## config.mk

```make
export PLATFORM = ihp-sg13g2
export DESIGN_NAME = uart_bootloader
export DESIGN_NICKNAME = d
export VERILOG_FILES = /design/src/rtl/uart_bootloader.sv
export SDC_FILE = /design/constraint.sdc
export NUM_CORES = 1
export LEC_CHECK = 0
export BUFFER_PORTS_ARGS = -buffer_cell sg13g2_buf_2
export CAP_MARGIN = 40
export CELL_PAD_IN_SITES_DETAIL_PLACEMENT = 2
export CELL_PAD_IN_SITES_GLOBAL_PLACEMENT = 2
export CORE_MARGIN = 25
export CORE_UTILIZATION = 45
export CTS_CLUSTER_SIZE = 6
export DETAILED_ROUTE_END_ITERATION = 16
export GPL_TIMING_DRIVEN = 0
export PLACE_DENSITY = 0.89
export SYNTH_ARGS = -nofsm -noshare
export SYNTH_HDL_FRONTEND = slang
export SYNTH_SLANG_ARGS = --single-unit
export TNS_END_PERCENT = 30
```

## constraint.sdc

```tcl
create_clock -name clk -period 3.72 [get_ports clk]
set_input_delay 0.372 -clock clk [delete_from_list [all_inputs] [get_ports clk]]
set_output_delay 0.372 -clock clk [all_outputs]
set_load 0.02 [all_outputs]
```

## src/rtl/uart_bootloader.sv

```systemverilog
// UART-to-SPI bridge for the bootloader image: the host frames SPI transfers
// against the configuration flash over an 8N1 link and can trigger a warm boot.
module uart_bootloader #(
    parameter int CLK_FREQ      = 12000000,
    parameter int UART_BAUDRATE = 115200,
    parameter int SPI_HALF      = 6,
    parameter int BREAK_BITS    = 16
) (
    input  logic       clk,
    input  logic       rst,
    input  logic       uart_rx,
    output logic       uart_tx,
    output logic       spi_sck,
    output logic       spi_so,
    input  logic       spi_si,
    output logic       spi_ss,
    output logic       boot,
    output logic [1:0] boot_sel
);

    localparam int P         = CLK_FREQ / UART_BAUDRATE;
    localparam int BREAK_CYC = BREAK_BITS * P;
    localparam int BW        = $clog2(P + 1);
    localparam int KW        = $clog2(BREAK_CYC + 1);
    localparam int SW        = $clog2(SPI_HALF + 1);

    typedef enum logic [2:0] {
        IDLE, TXL0, TXL1, RXL0, RXL1, TXDATA, RXDATA, BOOTED
    } state_t;

    state_t state, state_n;

    logic          rx_s1, rx_s2, rx_s3;
    logic [KW-1:0] brk_cnt;
    logic          brk;

    logic          rx_busy, rx_valid;
    logic [BW-1:0] rx_cnt;
    logic [3:0]    rx_idx;
    logic [7:0]    rx_shift;

    logic          tx_busy, tx_start;
    logic [BW-1:0] tx_cnt;
    logic [3:0]    tx_idx;
    logic [8:0]    tx_sr;

    logic          spi_busy, spi_start, spi_done;
    logic [7:0]    spi_byte;
    logic [SW-1:0] spi_cnt;
    logic [3:0]    spi_edges;
    logic [6:0]    sr_o;
    logic [7:0]    sr_i;

    logic          ss_fall, ss_end, hold_busy;
    logic [SW-1:0] hold_cnt;

    logic [15:0]   tx_len, tx_len_n, rx_len, rx_len_n;

    assign boot     = (state == BOOTED);
    assign boot_sel = 2'b01;

    // Break is a long run of low samples; it fires once per low period.
    always_ff @(posedge clk) begin
        if (rst) begin
            rx_s1   <= 1'b1;
            rx_s2   <= 1'b1;
            rx_s3   <= 1'b1;
            brk_cnt <= '0;
            brk     <= 1'b0;
        end else begin
            rx_s1 <= uart_rx;
            rx_s2 <= rx_s1;
            rx_s3 <= rx_s2;
            brk   <= !rx_s2 && (brk_cnt == KW'(BREAK_CYC - 1));
            if (rx_s2)
                brk_cnt <= '0;
            else if (brk_cnt != KW'(BREAK_CYC))
                brk_cnt <= brk_cnt + 1'b1;
        end
    end

    // Receiver: start detected on a falling edge, so after a break the line must go high again first.
    always_ff @(posedge clk) begin
        if (rst) begin
            rx_busy  <= 1'b0;
            rx_cnt   <= '0;
            rx_idx   <= '0;
            rx_shift <= '0;
            rx_valid <= 1'b0;
        end else begin
            rx_valid <= 1'b0;
            if (brk) begin
                rx_busy <= 1'b0;
            end else if (!rx_busy) begin
                if (rx_s3 && !rx_s2) begin
                    rx_busy <= 1'b1;
                    rx_cnt  <= BW'(P / 2 - 1);
                    rx_idx  <= '0;
                end
            end else if (rx_cnt != '0) begin
                rx_cnt <= rx_cnt - 1'b1;
            end else begin
                rx_cnt <= BW'(P - 1);
                rx_idx <= rx_idx + 4'd1;
                if (rx_idx == 4'd0) begin
                    if (rx_s2)
                        rx_busy <= 1'b0;
                end else if (rx_idx == 4'd9) begin
                    rx_busy  <= 1'b0;
                    rx_valid <= rx_s2;
                end else begin
                    rx_shift <= {rx_s2, rx_shift[7:1]};
                end
            end
        end
    end

    always_ff @(posedge clk) begin
        if (rst) begin
            tx_busy <= 1'b0;
            uart_tx <= 1'b1;
            tx_cnt  <= '0;
            tx_idx  <= '0;
            tx_sr   <= '1;
        end else if (!tx_busy) begin
            uart_tx <= 1'b1;
            if (tx_start) begin
                tx_busy <= 1'b1;
                tx_sr   <= {1'b1, sr_i};
                uart_tx <= 1'b0;
                tx_cnt  <= BW'(P - 1);
                tx_idx  <= '0;
            end
        end else if (tx_cnt != '0) begin
            tx_cnt <= tx_cnt - 1'b1;
        end else begin
            tx_cnt <= BW'(P - 1);
            if (tx_idx == 4'd9) begin
                tx_busy <= 1'b0;
            end else begin
                uart_tx <= tx_sr[0];
                tx_sr   <= {1'b1, tx_sr[8:1]};
                tx_idx  <= tx_idx + 4'd1;
            end
        end
    end

    // Mode-0 shifter: MISO sampled as SCK rises, MOSI advanced as SCK falls.
    always_ff @(posedge clk) begin
        if (rst || brk) begin
            spi_busy  <= 1'b0;
            spi_sck   <= 1'b0;
            spi_so    <= 1'b0;
            spi_done  <= 1'b0;
            spi_cnt   <= '0;
            spi_edges <= '0;
            sr_o      <= '0;
            sr_i      <= '0;
        end else begin
            spi_done <= 1'b0;
            if (!spi_busy) begin
                if (spi_start) begin
                    spi_busy  <= 1'b1;
                    sr_o      <= spi_byte[6:0];
                    spi_so    <= spi_byte[7];
                    spi_cnt   <= SW'(SPI_HALF - 1);
                    spi_edges <= '0;
                end
            end else if (spi_cnt != '0) begin
                spi_cnt <= spi_cnt - 1'b1;
            end else begin
                spi_cnt   <= SW'(SPI_HALF - 1);
                spi_edges <= spi_edges + 4'd1;
                spi_sck   <= !spi_sck;
                if (!spi_sck) begin
                    sr_i <= {sr_i[6:0], spi_si};
                end else if (spi_edges == 4'd15) begin
                    spi_busy <= 1'b0;
                    spi_done <= 1'b1;
                    spi_so   <= 1'b0;
                end else begin
                    spi_so <= sr_o[6];
                    sr_o   <= {sr_o[5:0], 1'b0};
                end
            end
        end
    end

    // Chip select release is delayed so it rises one half period after the final SCK fall.
    always_ff @(posedge clk) begin
        if (rst || brk) begin
            spi_ss    <= 1'b1;
            hold_busy <= 1'b0;
            hold_cnt  <= '0;
        end else if (ss_fall) begin
            spi_ss <= 1'b0;
        end else if (ss_end) begin
            hold_busy <= 1'b1;
            hold_cnt  <= SW'(SPI_HALF - 2);
        end else if (hold_busy) begin
            if (hold_cnt == '0) begin
                spi_ss    <= 1'b1;
                hold_busy <= 1'b0;
            end else begin
                hold_cnt <= hold_cnt - 1'b1;
            end
        end
    end

    always_ff @(posedge clk) begin
        if (rst) begin
            state  <= IDLE;
            tx_len <= '0;
            rx_len <= '0;
        end else begin
            state  <= state_n;
            tx_len <= tx_len_n;
            rx_len <= rx_len_n;
        end
    end

    always_comb begin
        state_n   = state;
        tx_len_n  = tx_len;
        rx_len_n  = rx_len;
        spi_start = 1'b0;
        spi_byte  = 8'h00;
        tx_start  = 1'b0;
        ss_fall   = 1'b0;
        ss_end    = 1'b0;
        if (brk && state != BOOTED) begin
            state_n = IDLE;
        end else begin
            case (state)
                IDLE: begin
                    if (rx_valid && rx_shift == 8'h00)
                        state_n = BOOTED;
                    else if (rx_valid && rx_shift == 8'h01)
                        state_n = TXL0;
                end
                TXL0: if (rx_valid) begin
                    tx_len_n = {tx_len[15:8], rx_shift};
                    state_n  = TXL1;
                end
                TXL1: if (rx_valid) begin
                    tx_len_n = {rx_shift, tx_len[7:0]};
                    state_n  = RXL0;
                end
                RXL0: if (rx_valid) begin
                    rx_len_n = {rx_len[15:8], rx_shift};
                    state_n  = RXL1;
                end
                RXL1: if (rx_valid) begin
                    rx_len_n = {rx_shift, rx_len[7:0]};
                    if (tx_len != 16'd0) begin
                        state_n = TXDATA;
                        ss_fall = 1'b1;
                    end else if (rx_len_n != 16'd0) begin
                        state_n = RXDATA;
                        ss_fall = 1'b1;
                    end else begin
                        state_n = IDLE;
                    end
                end
                TXDATA: begin
                    if (spi_done) begin
                        tx_len_n = tx_len - 16'd1;
                        if (tx_len == 16'd1) begin
                            if (rx_len != 16'd0) begin
                                state_n = RXDATA;
                            end else begin
                                state_n = IDLE;
                                ss_end  = 1'b1;
                            end
                        end
                    end else if (rx_valid && !spi_busy) begin
                        spi_start = 1'b1;
                        spi_byte  = rx_shift;
                    end
                end
                RXDATA: begin
                    // The captured byte goes straight to the idle transmitter; the next
                    // shift waits until that byte has left.
                    if (spi_done) begin
                        tx_start = 1'b1;
                        rx_len_n = rx_len - 16'd1;
                        if (rx_len == 16'd1) begin
                            state_n = IDLE;
                            ss_end  = 1'b1;
                        end
                    end else if (!spi_busy && !tx_busy) begin
                        spi_start = 1'b1;
                    end
                end
                BOOTED: ;
                default: state_n = IDLE;
            endcase
        end
    end

endmodule

```

After elaboration in Yosys (flattened, before gate mapping)

Index checks and enable logic that the tools add are counted.

$lt $le $gt $ge: 0
$mul: 0
Muxes and demuxes: 108
Bitwise gates (word level): 14
Reductions and logical operators: 55
Shift-type cells: 0
$add $sub $neg: 10
Div/mod/pow operators: 0
Equal/unequal tests: 33

Operators by type and width:

| cell                                                  | count |
|---|---|
| one-hot mux 16 bit (3 select lines)                   | 2 |
| 2-to-1 mux 7 bit                                      | 11 |
| 2-to-1 mux 3 bit                                      | 19 |
| 2-to-1 mux 1 bit                                      | 51 |
| 2-to-1 mux 16 bit                                     | 3 |
| nonzero test 16 bit                                   | 3 |
| 2-to-1 mux 4 bit                                      | 10 |
| 2-to-1 mux 8 bit                                      | 5 |
| 2-to-1 mux 9 bit                                      | 4 |
| equality test 16 x 1 -> 1 bit (second input constant) | 2 |
| != test 2 bit (second input constant)                 | 16 |
| subtractor 16 x 1 -> 16 bit (second input constant)   | 2 |
| AND reduction 5 bit                                   | 5 |
| one-hot mux 3 bit (7 select lines)                    | 1 |
| nonzero test 7 bit                                    | 3 |
| nonzero test 2 bit                                    | 10 |
| AND reduction 3 bit                                   | 6 |
| NOT 1 bit                                             | 14 |
| subtractor 7 x 1 -> 7 bit (second input constant)     | 2 |
| adder 4 x 1 -> 4 bit (second input constant)          | 3 |
| equality test 3 bit (second input constant)           | 4 |
| equality test 4 bit (second input constant)           | 3 |
| adder 11 x 1 -> 11 bit (second input constant)        | 1 |
| equality test 11 bit (second input constant)          | 1 |
| 20 further kinds                                      | 39 |

RAM bits: 0
Latch bits: 0
Output and inout port bits: 7
Memories: 0
Logic and storage cells: 251
Register bits: 124
Input bits: 4
Memory bits (read-only): 0

Longest topological paths before layout

Gate-level depths: netlist of the first run.

Depth after elaboration: 8
Depth in mapped cells: 11
Gate-level depth less buffers: 7

Worst setup path after synthesis of the first run

Ideal clock, no wire load.

Path type: register to register
From: register tx_cnt[0]
To: register tx_sr[6]
Arrival: 1320 ps
Buffers on the path: 5
Path slack: 2274 ps
Cell stages (with the launch flop): 12
Library setup time: 126 ps
Clock period less this slack: 1446 ps
Data required time: 3594 ps
Path through: dfrbpq_1 buf_4 or4_1 buf_1 or3_1 o21ai_1 buf_2 and3_1 buf_2 buf_8 and2_1 o21ai_1

Cells in the longest elaborated chain, start to end: 3

RTL lines:

| item                                 | RTL line | RTL |
|---|---|---|
| start: declaration                   | 43       | `logic [BW-1:0] tx_cnt;` |
| start signal: assignment             | 131      | `tx_cnt <= BW'(P - 1);` |
| start signal: assignment             | 135      | `tx_cnt <= tx_cnt - 1'b1;` |
| start signal: assignment             | 137      | `tx_cnt <= BW'(P - 1);` |
| nonzero test 7 bit                   | 134      | `end else if (tx_cnt != '0) begin` |
| != test 2 bit (no source line)       | n/a      |  |
| AND reduction 3 bit (no source line) | n/a      |  |
| end signal: assignment               | 129      | `tx_sr <= {1'b1, sr_i};` |
| end signal: assignment               | 142      | `tx_sr <= {1'b1, tx_sr[8:1]};` |
| end: declaration                     | 45       | `logic [8:0] tx_sr;` |

No other way between the ends.
A chain may end at the register's enable or synchronous reset.

Worst setup path after layout of the first run

From: register state[2]
To: register rx_len[12]

Cells in the longest elaborated chain, start to end: 4
Elaborated cells on any way between the ends: 12
Those cells by class: eq/ne: 6; mux: 1; bitwise: 2; reduce/logical: 3

RTL lines:

| item                                                                        | RTL line | RTL |
|---|---|---|
| start: declaration                                                          | 31       | `state_t state, state_n;` |
| start signal: assignment                                                    | 216      | `state <= state_n;` |
| parallel branches: the longest is 4 deep, another holds AND reduction 5 bit | n/a      |  |
| end signal: assignment                                                      | 218      | `rx_len <= rx_len_n;` |
| end: declaration                                                            | 57       | `logic [15:0] tx_len, tx_len_n, rx_len, rx_len_n;` |

Several ways; the timed one is not identified.

==> metrics.yaml, run 1 <==
die:
  num_rows: 43
  core_area_um2: 27200
  die_w_um: 218
  tap_cells: 0
  die_area_um2: 47300
  ioPinCount: 11
  die_y_um: 218
  start_util_pct: 46.5
critical_path:
  worstSetupPathType: "reg -> reg"
  critPathBufInv: 6
  cp.required_ns: 3.97
  path_common_cell: "buf_1"
  crit_chain: "buf_2 > buf_1 > nand2b_1 > buf_1 > buf_1 > nor3_1 > buf_1 > buf_1 > nand2_1 > o21ai_1"
  slowest_stage: "nor3_1"
  cp_top_family: "buffers and inverters"
  cp_max_fo: 8
  cp_data_arrival_time_ns: 2.25
  cp_slowest_stage_delay_ns: 0.39
  start_kind: "register"
  end_kind: "register"
timing:
  tightest_slew_ns: 0.449
  min_period_ns: 2.01
  slew_headroom_pct: 82.1
  maxSlewViolCount: 0
  final.setup.tns_ns: 0
  finalHoldViolCount: 0
  rsz0062_at_grt: "no"
  setup_viol: 0
  drv_fanout: 1
  fin_skew_ns: 0.0197
  whs_ns: 0.170
  fmax_ghz: 0.498
  fin_crit_sh_pct: 54.0
clock_network:
  cts_tree: "built"
  htreeDepth: 5
  cts_num_sinks: 123
  cts_resized: 0
  cts-buffers-inserted: 49
  cts.clk_slew.worst_paths_ns: 0.03
  cts_hold_buf: 0
  cts_buffer_depth: 3
  postCtsSetupBuffers: 0
  clk_latency_ns: 0.38
  root_buffer: "buf_8"
global_route:
  grt_pass1_vias: 7426
  grt_max_degree: 17
  grt-ovfl-total: 0
  antenna_found_initial: 0
  grt_first_pass_wirelength_um: 55200
  grt_usage_pct: 10.0
route:
  wl_um: 35700
  wire_per_inst_um: 33.3
  drc: 0
  first_pass_iters: 6
  vias: 7099
  vias_per_cell: 6.62
  drtIter0Drc: 411
  antenna_left: 0
pwr:
  clockPowerShare_pct: 49.2
  vdd_drop_max_mv: 14.4
  p_comb_share_pct: 2.4
  swShare_pct: 16.5
  seqPwrFrac_pct: 48.5
  p_sw_w: 0.000608
  power_density_nw_per_um2: 240
  leakagePower_nw: 801
  internal_power_w: 0.00308
placement:
  gp_congestion: 0.458
  portBuffers: 7
  dpl.cell_count: 1019
  dp_hpwl_um: 23100
layout:
  area_growth_pct: 22.1
  nFillCells: 1680
  instances_no_fill: 1073
  layout-drive-gt1-share_pct: 6.99
  final_nets: 1074
  final_cell_mix: "124 x tiehi, 123 x dfrbpq_1, 102 x nor2_1"
  antenna_cells: 0
  postLayoutCoreUtil_pct: 56.8
  final_common_cell: "tiehi"
run_status:
  violations: "max-fanout violations"
  status: "complete, but fails checks"
job:
  drv_cap: 0
yosys:
  ys_seq_area_share_pct: 47.7
  ys_ff_latch: 123
  ys_types: 34
  synthCells: 848
  yosysWarnings: 1
  syn_avg_cell_area_um2: 14.9
  syn_area_um2: 12600
hold_path:
  hp-class: "in -> reg"
-- cells in the mapped netlist --
| cell | count | share of area (%) |
|---|---|---|
| xnor2_1 | 6 | 0.69 |
| nand3b_1 | 8 | 0.80 |
| or4_1 | 3 | 0.34 |
| dfrbpq_1 | 123 | 48 |
| or2_1 | 13 | 0.93 |
| nor2_1 | 102 | 5.9 |
| nor4_1 | 18 | 1.6 |
| buf_2 | 11 | 0.79 |
| and2_1 | 35 | 2.5 |
| a221oi_1 | 5 | 0.57 |
| nor3_1 | 39 | 2.8 |
| nand3_1 | 28 | 2.0 |
| nor4_2 | 2 | 0.34 |
| and4_1 | 1 | 0.11 |
| nor2b_1 | 13 | 0.93 |
| inv_1 | 32 | 1.4 |
| tiehi | 1 | 0.057 |
| o21ai_1 | 89 | 6.4 |
| buf_8 | 2 | 0.37 |
| tielo | 1 | 0.057 |
| a21oi_1 | 62 | 4.5 |
| and3_1 | 4 | 0.40 |
| xor2_1 | 12 | 1.4 |
| buf_4 | 2 | 0.23 |
| nand2_1 | 73 | 4.2 |
| nand4_1 | 13 | 1.1 |
| a21oi_2 | 1 | 0.11 |
| buf_1 | 52 | 3.0 |
| nor3_2 | 1 | 0.13 |
| or3_1 | 6 | 0.60 |
| a21o_1 | 11 | 1.1 |
| a22oi_1 | 44 | 3.8 |
| nand2b_1 | 25 | 1.8 |
| mux2_1 | 10 | 1.4 |
-- metal layers --
layer   wire, um  share of wire, %  global-route usage, %
Metal5        24             0.067                      0
Metal3     13700                38                   13.6
Metal2     20700                58                   27.9
Metal4      1300               3.6                  0.313
-- final cells by class --
class | instances | area [um^2] | area share, %
clock buffer | 49 | 1500 | 9.76
sequential | 123 | 6030 | 39.1
inverter | 32 | 174 | 1.13
timing repair buffer | 48 | 361 | 2.34
buffer | 67 | 553 | 3.59
tie | 125 | 907 | 5.89
multi-input combinational | 624 | 5860 | 38.0
clock inverter | 5 | 27.2 | 0.177
-- cells by family (layout without fill, tap and decap cells) --
logic type / count (synthesis) / count (layout) / share of synthesized area, %
and+or+nand+nor: 384 / 384 / 26.5
AOI/OAI and AO/OA: 212 / 212 / 16.4
DFF: 123 / 123 / 47.7
buffers and inverters: 99 / 201 / 5.76
xor gates and xnor gates: 18 / 18 / 2.07
muxes: 10 / 10 / 1.44
other: 2 / 125 / 0.115
-- power groups by stage --
stage	clock (W)	combinational, W	sequential (W)
after floorplan	0	0.0000543	0.00180
after global placement	0	0.0000689	0.00180
after detailed placement	0	0.0000772	0.00180
after CTS	0.00182	0.0000815	0.00179
after global routing	0.00189	0.0000981	0.00179
final	0.00181	0.0000877	0.00179
-- per-stage QoR --
stage,power [W],instance area (um^2),setup WS [ns]
2_1_floorplan,0.00186,13500,2.27
4_1_cts,0.00369,15400,1.72
3_3_place_gp,0.00187,13600,2.03
3_5_place_dp,0.00188,13900,1.78
5_1_grt,0.00378,15400,1.57
6_report,0.00369,15400,1.71
-- registers in the layout, summed over array words and instances, names as in the netlist, 3 cells and up --
signal / flops
rx_len: 16
tx_len: 16
tx_cnt: 7
brk_cnt: 11
sr_o: 7
rx_cnt: 7
tx_idx: 4
tx_sr: 8
spi_edges: 4
sr_i: 8
hold_cnt: 3
rx_idx: 4
rx_shift: 8
state: 3
spi_cnt: 3
-- path summary, 6_finish.rpt --
| kind | startpoint | end | slack (ns) | cells past startpoint |
|---|---|---|---|---|
| hold reg to reg | rx_len[15]$_SDFFE_PP0P_ | rx_len[15]$_SDFFE_PP0P_ | 0.29 | 2 |
| setup reg to reg | state[2]$_SDFFE_PP0P_ | rx_len[12]$_SDFFE_PP0P_ | 1.71 | 10 |
| setup / recovery | state[2]$_SDFFE_PP0P_ | rx_len[12]$_SDFFE_PP0P_ | 1.71 | 10 |
| hold / removal | uart_rx | rx_s1$_SDFF_PP1_ | 0.17 | 2 |
(Power assumes the default switching activity.)
==> run 2, diff against run 1 <==
CORE_UTILIZATION = 38   (was 45)
PLACE_DENSITY = 0.8   (was 0.89)
clock period = 1.8 ns   (was 3.72 ns; I/O delays follow)
==> metrics.yaml, run 2 (synthesis gave the netlist of run 1 again) <==
layout:
  nFillCells: 2121  # +26%
  final_cell_mix: "124 x tiehi, 123 x dfrbpq_1, 99 x buf_1, 99 x nor2_1, 89 x o21ai_1"
  final_common_cell: "tiehi"
  regArea_um2: 6030  # unchanged
  layout-drive-gt1-share_pct: 8.87  # +1.9 points
  area_growth_pct: 24.1
  postLayoutCoreUtil_pct: 48.6  # -8.1 points
  finalInstanceArea_um2: 15700  # +1.7%
  instances_no_fill: 1094  # +2.0%
  multi_input_area_um2: 5910  # +0.81%
  antenna_cells: 0  # unchanged
  final_nets: 1095  # +2.0%
  largestRegisters: "rx_len (16), tx_len (16), brk_cnt (11)"
timing:
  rsz0062_at_grt: "yes"
  min_period_ns: 1.76  # -0.247 ns
  finalHoldViolCount: 0  # unchanged
  fmax_ghz: 0.568  # +14%
  drv_fanout: 1  # unchanged
  fin_crit_sh_pct: 97.8  # +44 points
  maxSlewViolCount: 0  # unchanged
  fin_skew_ns: 0.00549  # -0.0142 ns
  slew_headroom_pct: 83.8  # +1.8 points
  whs_ns: 0.0320  # -0.138 ns
  setup_viol: 0  # unchanged
  tightest_slew_ns: 0.405  # -0.0443 ns
  final.setup.tns_ns: 0  # unchanged
critical_path:
  cp_top_family: "buffers and inverters"
  worstSetupPathType: "reg -> reg"
  ff2ff_setup_slack_ns: 0.04  # -1.67 ns
  cp_slowest_stage_delay_ns: 0.21  # -0.18 ns
  cp_max_fo: 8  # unchanged
  crit_chain: "buf_4 > or4_1 > buf_1 > or3_1 > o21ai_1 > buf_2 > and3_1 > buf_4 > buf_8 > buf_2 > nor2_1 > o21ai_1"
  start_kind: "register"
  rr_worst_depth: 12  # +2
  slowest_stage: "or4_1"
  cp_data_arrival_time_ns: 1.99  # -0.26 ns
  cp.required_ns: 2.03  # -1.94 ns
  critPathBufInv: 6  # unchanged
  end_kind: "register"
  rr_startpoint: "tx_cnt[0]$_SDFFE_PP0P_"
  r2r-end: "tx_sr[4]$_SDFFE_PP1P_"
route:
  drc: 0  # unchanged
  drtIter0Drc: 254  # -38%
  wl_um: 30300  # -15%
  first_pass_iters: 4  # -2
  wire_per_inst_um: 27.7  # -17%
  vias_per_cell: 5.90  # -11%
  antenna_left: 0  # unchanged
  vias: 6456  # -9.1%
hold_path:
  hold_depth: 4  # +2
  hold_path.startpoint: "rst"
  min_to: "tx_cnt[0]$_SDFFE_PP0P_"
  hp-class: "in -> reg"
clock_network:
  cts_buffer_depth: 3  # unchanged
  root_buffer: "buf_8"
  cts_tree: "built"
  htreeDepth: 5  # unchanged
  cts.clk_slew.worst_paths_ns: 0.02  # about the same
  cts-buffers-inserted: 49  # unchanged
  cts_num_sinks: 123  # unchanged
  clk_latency_ns: 0.37  # about the same
run_status:
  violations: "max-fanout violations"
  status: "complete, but fails checks"
die:
  tap_cells: 0  # unchanged
  core_area_um2: 32200  # +19%
  die_y_um: 232  # +6.8%
  die_w_um: 232  # +6.8%
  start_util_pct: 39.2  # -7.3 points
  num_rows: 47  # +9.3%
  ioPinCount: 11  # unchanged
  die_area_um2: 54000  # +14%
pwr:
  leakagePower_nw: 1090  # +36%
  vdd_drop_max_mv: 14.0  # -3.0%
  power_density_nw_per_um2: 483  # +100%
placement:
  dpl.cell_count: 1019  # unchanged
  dp_hpwl_um: 21800  # -5.5%
  gp_congestion: 0.458  # about the same
  dpl-instance-area_um2: 13900  # unchanged
  portBuffers: 7  # unchanged
global_route:
  antenna_found_initial: 0  # unchanged
  grt-ovfl-total: 0  # unchanged
  grt_first_pass_wirelength_um: 47300  # -14%
  grt_usage_pct: 7.44  # -2.6 points
  grt_max_degree: 17  # unchanged
  grt_pass1_vias: 6953  # -6.4%
job:
  drv_cap: 0  # unchanged
run 2: final cells by class:
class / instances / area share, %
tie: 125 / 5.79
sequential: 123 / 38.4
clock buffer: 49 / 9.59
multi-input combinational: 624 / 37.7
timing repair buffer: 69 / 3.63
inverter: 32 / 1.12
clock inverter: 5 / 0.174
buffer: 67 / 3.56
run 2: timing repair:
action	in CTS	in global routing
gates resized for setup	6	16
endpoints found under the hold margin	2	0
hold buffers	2	0
endpoints found under the setup margin	29	44
setup buffers	0	19
pin swaps	0	6
run 2: worst reg2reg max path, stage delays in order (launching register included):
cell and delay [ns]:
dfrbpq_1 0.16, buf_4 0.09, or4_1 0.21, buf_1 0.11
or3_1 0.20, o21ai_1 0.13, buf_2 0.12, and3_1 0.13
buf_4 0.12, buf_8 0.08, buf_2 0.12, nor2_1 0.05
o21ai_1 0.10
run 2: power breakdown:
group	internal [W]	total [W]	switching [W]
clock	0.00264	0.00370	0.00106
combinational	0.0000462	0.000168	0.000121
sequential	0.00369	0.00370	0.00000735
run 2: per-stage QoR:
| step | setup WS (ns) | total power [W] |
|---|---|---|
| finish | 0.0390 | 0.00757 |
| global route | -0.0886 | 0.00779 |
| CTS | 0.000500 | 0.00760 |
| detailed placement | -0.145 | 0.00388 |
| global placement | 0.119 | 0.00387 |
| floorplan | 0.354 | 0.00383 |
run 2: how the worst max path moves through the flow:
stage                           startpoint  slack [ns]  cells after the start                        to
finish              tx_cnt[0]$_SDFFE_PP0P_        0.04                     12     tx_sr[4]$_SDFFE_PP1P_
global route        tx_cnt[0]$_SDFFE_PP0P_       -0.09                     12     tx_sr[4]$_SDFFE_PP1P_
CTS                  state[0]$_SDFFE_PP0P_      0.0005                     13      sr_o[6]$_SDFFE_PP0P_
detailed placement   state[1]$_SDFFE_PP0P_       -0.15                     12    tx_len[2]$_SDFFE_PP0P_
global placement    tx_len[0]$_SDFFE_PP0P_        0.12                      8  hold_cnt[0]$_SDFFE_PP0P_
floorplan           tx_cnt[0]$_SDFFE_PP0P_        0.35                     11     tx_sr[6]$_SDFFE_PP1P_
run 2: layer usage:
layer   share of wire (%)  vias up  track usage [%]  wire [um]
Metal5                  0        -                0          0
Metal4                1.8        0            0.144        542
Metal1                  -     3400                -          -
Metal3                 41       85             11.3      12500
Metal2                 57     2971             19.1      17300
